<file path="src/rtl/shift_register_seq.sv">
// Sequencing shift register for the divisor datapath: parallel load plus a
// self-timed burst of up to 2*WL one-bit shifts in one of four modes.
module shift_register_seq #(
  parameter int WL = 4,
  localparam int CW = $clog2(2*WL)+1
) (
  input  logic            CLK,
  input  logic            RST,
  input  logic            Load,
  input  logic            Start,
  input  logic [1:0]      Mode,
  input  logic [CW-1:0]   Count,
  input  logic            SerialIn,
  input  logic [2*WL-1:0] d,
  output logic [2*WL-1:0] q,
  output logic            Busy,
  output logic            Done,
  output logic            ShiftOut
);

  localparam int W = 2*WL;
  localparam logic [CW-1:0] W_C = CW'(W);

  typedef enum logic [1:0] {
    IDLE  = 2'b00,
    SHIFT = 2'b01,
    DONE  = 2'b10
  } state_t;

  state_t        state_r, state_s;
  logic [W-1:0]  q_r, q_s;
  logic          so_r, so_s;
  logic [1:0]    mode_r, mode_s;
  logic [CW-1:0] rem_r, rem_s;
  logic [CW-1:0] n_eff_s;
  logic [W:0]    shift_res_s;

  // One shift step; the result is {expelled bit, new register value}.
  function automatic logic [W:0] shift_f(input logic [W-1:0] qv,
                                         input logic [1:0]   mv,
                                         input logic         sin);
    logic [W:0] r;
    case (mv)
      2'b00:   r = {qv[W-1], qv[W-2:0], sin};
      2'b01:   r = {qv[0], sin, qv[W-1:1]};
      2'b10:   r = {qv[0], qv[W-1], qv[W-1:1]};
      2'b11:   r = {qv[W-1], qv[W-2:0], qv[W-1]};
      default: r = {1'b0, qv};
    endcase
    return r;
  endfunction

  assign n_eff_s     = (Count > W_C) ? W_C : Count;
  assign shift_res_s = shift_f(q_r, mode_r, SerialIn);

  // Next-state and datapath decode.
  always_comb begin
    state_s = state_r;
    q_s     = q_r;
    so_s    = so_r;
    mode_s  = mode_r;
    rem_s   = rem_r;
    case (state_r)
      IDLE: begin
        if (Load) begin
          q_s  = d;
          so_s = 1'b0;
        end else if (Start) begin
          mode_s = Mode;
          if (n_eff_s == {CW{1'b0}}) begin
            state_s = DONE;
          end else begin
            rem_s   = n_eff_s;
            state_s = SHIFT;
          end
        end else begin
          state_s = IDLE;
        end
      end
      SHIFT: begin
        q_s   = shift_res_s[W-1:0];
        so_s  = shift_res_s[W];
        rem_s = rem_r - CW'(1);
        if (rem_r == CW'(1)) begin
          state_s = DONE;
        end else begin
          state_s = SHIFT;
        end
      end
      DONE:    state_s = IDLE;
      default: state_s = IDLE;
    endcase
  end

  // State and datapath registers; reset aborts any burst without a Done.
  always_ff @(posedge CLK or posedge RST) begin
    if (RST) begin
      state_r <= IDLE;
      q_r     <= {W{1'b0}};
      so_r    <= 1'b0;
      mode_r  <= 2'b00;
      rem_r   <= {CW{1'b0}};
    end else begin
      state_r <= state_s;
      q_r     <= q_s;
      so_r    <= so_s;
      mode_r  <= mode_s;
      rem_r   <= rem_s;
    end
  end

  assign q        = q_r;
  assign ShiftOut = so_r;
  assign Busy     = (state_r == SHIFT);
  assign Done     = (state_r == DONE);

endmodule

</file>
<file path="config.mk">
export PLATFORM = asap7
export DESIGN_NAME = shift_register_seq
export DESIGN_NICKNAME = d
export VERILOG_FILES = /design/src/rtl/shift_register_seq.sv
export SDC_FILE = /design/constraint.sdc
export NUM_CORES = 1
export LEC_CHECK = 0
export BUFFER_PORTS_ARGS = -buffer_cell BUFx4_ASAP7_75t_R
export CORE_ASPECT_RATIO = 0.8
export CORE_MARGIN = 2.5
export CORE_UTILIZATION = 40
export CORNER = BC
export DETAILED_ROUTE_END_ITERATION = 7
export PLACE_DENSITY = 0.65
export SETUP_SLACK_MARGIN = 30.0
export SYNTH_ARGS = -nofsm -noshare
export SYNTH_HDL_FRONTEND = slang
export SYNTH_SLANG_ARGS = --single-unit
</file>
<file path="constraint.sdc">
# times in ps, capacitances in fF
create_clock -name CLK -period 160 [get_ports CLK]
set_input_delay 24 -clock CLK [delete_from_list [all_inputs] [get_ports CLK]]
set_output_delay 24 -clock CLK [all_outputs]
set_load 2 [all_outputs]
</file>
==> results of run 1 <==
==> worst max-delay path: stages, from the launching register on <==
cell and delay (ps):
DFFASRHQNx1 47, BUFx3 20, INVx2 8, AND2x4 14
BUFx6f 11
==> sequential cells by signal (all words and copies together), names as in the netlist <==
signal    count
mode_r        2
rem_r         4
q             8
ShiftOut      1
state_r       2
==> per-stage QoR <==
stage	instances	TNS (ps)	instance area, µm²	setup slack, ps	hold slack (ps)
final	259	0	27.0	2.96	12.3
after global placement	225	0	22.6	5.79	46.0
after global routing	259	-0.866	27.0	-0.728	11.5
after CTS	256	0	26.4	4.41	11.5
after floorplan	152	-24.4	18.6	-6.61	31.1
after detailed placement	225	0	22.6	2.30	46.2
==> how the worst min path moves through the flow <==
stage and to:
3_5_place_dp q[2], 2_1_floorplan rem_r[3], 3_3_place_gp q[1], 6_report rem_r[3], 4_1_cts rem_r[3], 5_1_grt rem_r[3]
==> layer usage <==
metal  GRT usage  share of wire  vias up
M7             0              0        -
M6             0              0        0
M5        0.0112          0.038        0
M4        0.0198           0.11       15
M3        0.0770           0.45      101
M2        0.0967           0.40      814
M1             -              -      609
==> synthesized netlist by cell type, types with 3 or more instances <==
library cell / instances
OA211x2: 7
DFFASRHQNx1: 17
AND4x1: 8
AOI211x1: 6
AO21x1: 3
AND3x1: 6
OA21x2: 5
OR3x1: 5
BUFx4f: 4
NAND2x1: 16
AND2x2: 6
INVx1: 26
OAI21x1: 3
==> final cells by class <==
| class | count | area, µm² |
|---|---|---|
| Clock buffer | 4 | 0.452 |
| Fill cell | 221 | 15.0 |
| Inverter | 28 | 1.33 |
| Multi-Input combinational cell | 84 | 9.71 |
| Sequential cell | 17 | 6.44 |
| Tap cell | 42 | 1.22 |
| Tie cell | 17 | 0.744 |
| Timing Repair Buffer | 67 | 7.09 |
==> repair_timing <==
item                       4_1_cts  5_1_grt
gates resized for setup         24       11
setup buffers                   26        3
cloned                           1        0
pin swaps                        6       10
setup endpoints to repair       26       28
==> cells by family (layout without fill, tap and decap cells) <==
family                 Yosys count  after routing  share of synthesized area
AND/OR/NAND/NOR                 49             49                      0.255
buffers and inverters           35             99                      0.128
AO/OA/AOI/OAI                   32             32                      0.236
flip-flops                      17             17                      0.361
XOR/XNOR                         2              3                     0.0179
other                            1             17                    0.00245
==> power by group <==
group | leakage, nW | total [mW] | internal, mW | switching (mW)
Sequential | 2.03 | 0.356 | 0.283 | 0.0724
Clock | 0.359 | 0.121 | 0.0675 | 0.0531
Combinational | 13.6 | 1.15 | 0.645 | 0.508
==> out/metrics.yaml, run 1 <==
clock_skew_ps: 3.25
drv_slew: 0
grt_pass1_wl_um: 744
finalPower_mw: 1.63
vias: 1539
reg2reg_slack_ps: 3
hold_class: "in -> reg"
syn2layout_area_growth_pct: 51.0
hp-start: "Count[3]"
cts_root_buffer: "BUFx2"
rsz0062_at_grt: "true"
fmax_mhz: 6370
core_area_um2: 41.9
min_period_ps: 157
cts_tree: "done"
fin_crit_sh: 0.981
max_cap_viol_count: 0
cellPowerDensity_nw_per_um2: 60400
gr-total-overflow: 0
ant_nets: 0
clockBufferDepth: 2
drt_iter0_markers: 55
worstPathRequired_ps: 136
reg2reg_from: "state_r[1]"
end_kind: "output port"
yosysTopAreaCell: "DFFASRHQNx1"
io_pins: 30
synth.area.top_cells: "DFFASRHQNx1 (36%), NAND2x1 (7.8%), INVx1 (6.4%)"
worstHoldPathCells: 2
grt_max_degree: 18
drtPass1Iterations: 4
worst_pin_slew_ps: 110
die_height_um: 11.0
max-vdd-ir-drop_mv: 14.0
routabilityCongestion: 0.547
die_x_um: 12.5
crit_type: "reg -> out"
start_util: 0.426
drive_gt1_frac: 0.479
timing.rr.end: "q[6]"
cts_made_buffers: 3
syn-cell-area_um2: 17.9
dpl.hpwl_um: 336
synth_cell_types: 31
wirelength_m2_um: 188
leakagePower_nw: 16.0
synth-seq-area-share: 0.361
synthArstFlopShare: 1.00
grt_pass1_vias: 1485
vias_per_cell: 5.94
critPathLaunchType: "register"
routedWlPerCell_um: 1.83
die_area_um2: 137
fin_util: 0.643
drt-total-wl_um: 474
yosys.area.top_type_share: 0.361
insertedDiodeCount: 0
setup_violations: 0
htreeDepth: 1
ctsHoldBuffers: 0
crit_path_end: "Done"
crit_fanout: 3
layout_commonest_cell: "BUFx3"
synthCells: 136
portBuffers: 29
final_cell_mix: "BUFx3 (31), INVx1 (23), BUFx4 (18), DFFASRHQNx1 (17), TIEHIx1 (17)"
dr_wl_m3_um: 215
final_nets: 237
synthFlopType: "DFFASRHQNx1"
hold_violations: 0
path_clk_slew_ps: 24
syn_avg_cell_area_um2: 0.131
wl_m4_um: 52
rr_worst_depth: 6
drcViolationCount: 0
ys_warn_count: 1
max_slew_margin: 0.658
clk_latency_ps: 34
ys_ff_latch: 17
grt_use_total: 0.0419
crit_start: "state_r[1]"
rows: 21
status: "complete, no violations"
cp.arrival_ps: 133
clock_sinks: 17
(Power assumes the default switching activity.)
==> inputs of run 2 (changes only) <==
--- a/config.mk
+++ b/config.mk
@@ -5,13 +5,12 @@
 export SDC_FILE = /design/constraint.sdc
 export NUM_CORES = 1
 export LEC_CHECK = 0
-export BUFFER_PORTS_ARGS = -buffer_cell BUFx4_ASAP7_75t_R
 export CORE_ASPECT_RATIO = 0.8
 export CORE_MARGIN = 2.5
 export CORE_UTILIZATION = 40
 export CORNER = BC
 export DETAILED_ROUTE_END_ITERATION = 7
-export PLACE_DENSITY = 0.65
+export DONT_BUFFER_PORTS = 1
 export SETUP_SLACK_MARGIN = 30.0
 export SYNTH_ARGS = -nofsm -noshare
 export SYNTH_HDL_FRONTEND = slang
==> out/metrics.yaml, run 2 (synthesized netlist as in run 1, its figures left out) <==
status: "finished, violations left"
violations: "hold timing"
setup_violations: 0
crit_slowest_cell: "DFFASRHQNx1"
grt_pass1_wl_um: 701
cts_tree: "done"
maxUsedRoutingLayer: "M5"
hold_slack_ps: -1.30
hold_class: "in -> async"
core_area_um2: 41.9
slowest_delay_ps: 48
die_area_um2: 137
cts_made_buffers: 3
crit_type: "reg -> out"
min_period_ps: 158
cts_root_buffer: "BUFx2"
rows: 21
grt_pass1_vias: 1376
clock_skew_ps: 2.86
path_clk_slew_ps: 25
drive_gt1_frac: 0.415
ant_nets: 0
dpl.hpwl_um: 325
grt_max_degree: 18
insertedDiodeCount: 0
dr_wl_m3_um: 201
vias: 1484
portBuffers: 0
htreeDepth: 1
drtPass1Iterations: 3
drcViolationCount: 0
final_nets: 213
rsz0062_at_grt: "true"
cp_common_cell: "BUFx6f"
hold_violations: 8
finalPower_mw: 1.49
largest_reg_flops: 8
vias_per_cell: 6.31
leakagePower_nw: 14.0
crit_fanout: 5
routedWlPerCell_um: 1.93
dpl-instance-area_um2: 19.6
max_cap_viol_count: 0
start_util: 0.426
cp.arrival_ps: 134
max_slew_margin: 0.666
io_pins: 30
cellPowerDensity_nw_per_um2: 61600
layout_commonest_cell: "BUFx3"
drv_slew: 0
drt_iter0_markers: 41
die_height_um: 11.0
end_kind: "output port"
die_x_um: 12.5
clockBufferDepth: 2
clock_sinks: 17
fin_crit_sh: 0.989
worst_pin_slew_ps: 107
critPathLaunchType: "register"
tns_ps: 0
place_inst: 195
grt_use_total: 0.0400
max-vdd-ir-drop_mv: 14.1
fmax_mhz: 6320
worstPathRequired_ps: 136
clk_latency_ps: 34
final_cell_mix: "BUFx3 (27), INVx1 (23), DFFASRHQNx1 (17), TIEHIx1 (17), NAND2x1 (15)"
final_area_um2: 24.2
gr-total-overflow: 0
fin_cells: 235
wirelength_m2_um: 170
wl_m4_um: 62
drt-total-wl_um: 454
routabilityCongestion: 0.522
syn2layout_area_growth_pct: 35.6
crit_chain: "BUFx6f > BUFx6f > INVx5 > AND2x4"
[run 2: changes by cell type in the layout (fill, tap and decap cells not counted), sizes merged]
| cell | change |
|---|---|
| BUF | -24 |
[run 2: critical path, delay by kind of cell, from the launching register on]
family	cells	cell delay, ps
buffers and inverters	3	37
AND/OR/NAND/NOR	1	14
flip-flops	1	48
[run 2: worst paths after layout]
kind	slack, ps	cells past startpoint	startpoint	endpoint
hold / removal	-1	1	RST	q[2]
setup / recovery	2	4	state_r[1]	Done
min in group CLK	2	3	Count[3]	rem_r[2]
max in group asynchronous	143	1	RST	ShiftOut
hold reg to reg	49	1	rem_r[1]	rem_r[1]
setup reg to reg	6	7	state_r[1]	mode_r[0]
[run 2: report_power, final]
part	leakage, nW	internal [mW]	switching [mW]	total (mW)
combinational	11.7	0.543	0.473	1.02
sequential	2.03	0.283	0.0692	0.352
clock	0.359	0.0676	0.0565	0.124
total	14.0	0.894	0.599	1.49
[run 2: repair_timing]
| item | 4_1_cts | 5_1_grt |
|---|---|---|
| endpoints found under the setup margin | 23 | 21 |
| resized for setup | 12 | 11 |
| setup buffers | 19 | 9 |
| endpoints found under the hold margin | 5 | 2 |
| hold buffers | 6 | 1 |
| gates cloned | 1 | 0 |
| pin swaps | 11 | 12 |
[run 2: cell type report]
cell class	count	area, µm²
clock buffer	4	0.452
fill	226	17.7
inverter	28	1.37
multi-input combinational	84	9.71
sequential	17	6.44
tap	42	1.22
tie	17	0.744
timing repair buffer	43	4.30
[run 2: stage by stage]
step / utilization / setup WS, ps
3_3_place_gp: 0.468 / 9.30
6_report: 0.578 / 1.72
4_1_cts: 0.550 / 1.27
3_5_place_dp: 0.468 / 4.04
5_1_grt: 0.578 / -2.93
2_1_floorplan: - / -6.61
[run 2: metal layers]
layer / vias up / track usage
M1: 562 / -
M2: 817 / 0.0901
M3: 87 / 0.0715
M4: 18 / 0.0239
M5: 0 / 0.0112
M6: 0 / 0
M7: - / 0
==> inputs of run 3 (changes only) <==
==> constraint.sdc (replaced) <==
# times in ps, capacitances in fF
create_clock -name CLK -period 160 [get_ports CLK]
set_input_delay 24 -clock CLK [delete_from_list [all_inputs] [get_ports CLK]]
set_output_delay 24 -clock CLK [all_outputs]
set_load 1 [all_outputs]
==> out/metrics.yaml, run 3 (synthesized netlist as in run 1, its figures left out) <==
status: "complete, no violations"
clock_sinks: 17
htreeDepth: 1
routabilityCongestion: 0.535
min_period_ps: 152
final_area_um2: 22.7
clock_skew_ps: 2.98
dpl-instance-area_um2: 19.5
grt_use_total: 0.0369
core_area_um2: 41.9
grt_max_degree: 18
die_height_um: 11.0
rows: 21
gr-usage-m3: 0.0638
crit_chain: "XOR2x2 > NAND2x1 > OA211x2 > AOI211x1"
hold_violations: 0
max_slew_margin: 0.660
crit_buf_inv: 0
drt_iter0_markers: 26
worstPathRequired_ps: 181
fin_cells: 222
fin_crit_sh: 0.951
drcViolationCount: 0
vias: 1442
final_cell_mix: "INVx1 (24), DFFASRHQNx1 (17), TIEHIx1 (17), BUFx3 (17), NAND2x1 (15)"
cts_root_buffer: "BUFx2"
slowest_delay_ps: 50
crit_start: "mode_r[0]"
setup_violations: 0
drive_gt1_frac: 0.361
rsz0062_at_grt: "true"
gr-usage-m2: 0.0818
worst_pin_slew_ps: 109
place_inst: 194
tns_ps: 0
regArea_um2: 6.44
grt_pass1_vias: 1299
cellPowerDensity_nw_per_um2: 59500
drv_slew: 0
dpl.hpwl_um: 318
grt_busiest_layer: "M2"
final_nets: 200
hold_class: "in -> reg"
crit_fanout: 8
max_cap_viol_count: 0
insertedDiodeCount: 0
cp.arrival_ps: 173
fillCellCount: 242
clk_latency_ps: 34
die_area_um2: 137
io_pins: 30
clockBufferDepth: 2
reg2reg_from: "mode_r[0]"
routedWlPerCell_um: 1.94
syn2layout_area_growth_pct: 27.2
ant_nets: 0
rr_worst_depth: 4
die_x_um: 12.5
max-vdd-ir-drop_mv: 13.3
largest_reg_flops: 8
crit_slowest_cell: "DFFASRHQNx1"
leakagePower_nw: 12.4
end_kind: "register"
cp_top_family: "flip-flops"
grt_use_m4: 0.0227
cts_tree: "done"
fmax_mhz: 6570
hp-start: "Start"
gr-total-overflow: 0
start_util: 0.426
vias_per_cell: 6.50
cts_made_buffers: 3
grt_pass1_wl_um: 641
drtPass1Iterations: 3
multi_input_area_um2: 9.70
path_clk_slew_ps: 22
layout_commonest_cell: "INVx1"
critPathLaunchType: "register"
crit_type: "reg -> reg"
drt-total-wl_um: 430
worstHoldPathCells: 2
worst-path-stages: 4
reg2reg_slack_ps: 8
portBuffers: 0
==> run 3: changes by cell type in the layout (fill, tap and decap cells not counted), sizes merged <==
| cell | previous run | this run |
|---|---|---|
| BUF | 47 | 33 |
| INV | 28 | 29 |
==> run 3: cell type report <==
type	count	area share
Timing Repair inverter	1	0.00257
Timing Repair Buffer	29	0.122
Clock buffer	4	0.0199
Multi-Input combinational cell	84	0.427
Tie cell	17	0.0327
Sequential cell	17	0.284
Tap cell	42	0.0539
Inverter	28	0.0590
==> run 3: worst paths after layout <==
| path | to |
|---|---|
| worst max register to register | q[2] |
| min in group asynchronous | q[2] |
| worst max-delay path | q[2] |
| worst min register to register | q[4] |
| worst min-delay path | state_r[0] |
| max in group asynchronous | mode_r[1] |
==> run 3: worst register-to-register path: cells and delay by family, from the launching register on <==
kind / cells / stage delay (ps)
AND/OR/NAND/NOR: 1 / 11
AO/OA/AOI/OAI: 2 / 38
XOR/XNOR: 1 / 41
flip-flops: 1 / 50
==> run 3: per-stage QoR <==
stage	setup slack (ps)	utilization	power, mW	hold slack (ps)
2_1_floorplan	-6.43	-	1.05	31.1
3_3_place_gp	5.74	0.465	1.08	20.7
3_5_place_dp	5.53	0.465	1.08	20.9
4_1_cts	8.57	0.529	1.33	1.51
5_1_grt	4.88	0.542	1.40	0.484
6_report	7.83	0.542	1.35	2.37
==> run 3: power by group <==
| part | internal (mW) | switching (mW) | total [mW] | leakage, nW |
|---|---|---|---|---|
| registers | 0.283 | 0.0745 | 0.358 | 2.03 |
| logic | 0.446 | 0.426 | 0.872 | 10.0 |
| clock network | 0.0675 | 0.0541 | 0.122 | 0.359 |
==> run 3: per-layer routing <==
layer  vias up  wire length [µm]  part of all wire
M3          80               189              0.44
M5           0                22             0.051
M4          18                49              0.11
M2         809               168              0.39
M1         535                 -                 -
M7           -                 0                 0
M6           0                 0                 0
==> run 3: timing repair <==
item | in CTS | in global routing
setup buffers | 11 | 5
cloned | 2 | 0
hold endpoints to repair | 6 | 0
pin swaps | 18 | 7
hold buffers | 6 | 0
gates resized for setup | 11 | 4
setup endpoints to repair | 20 | 22
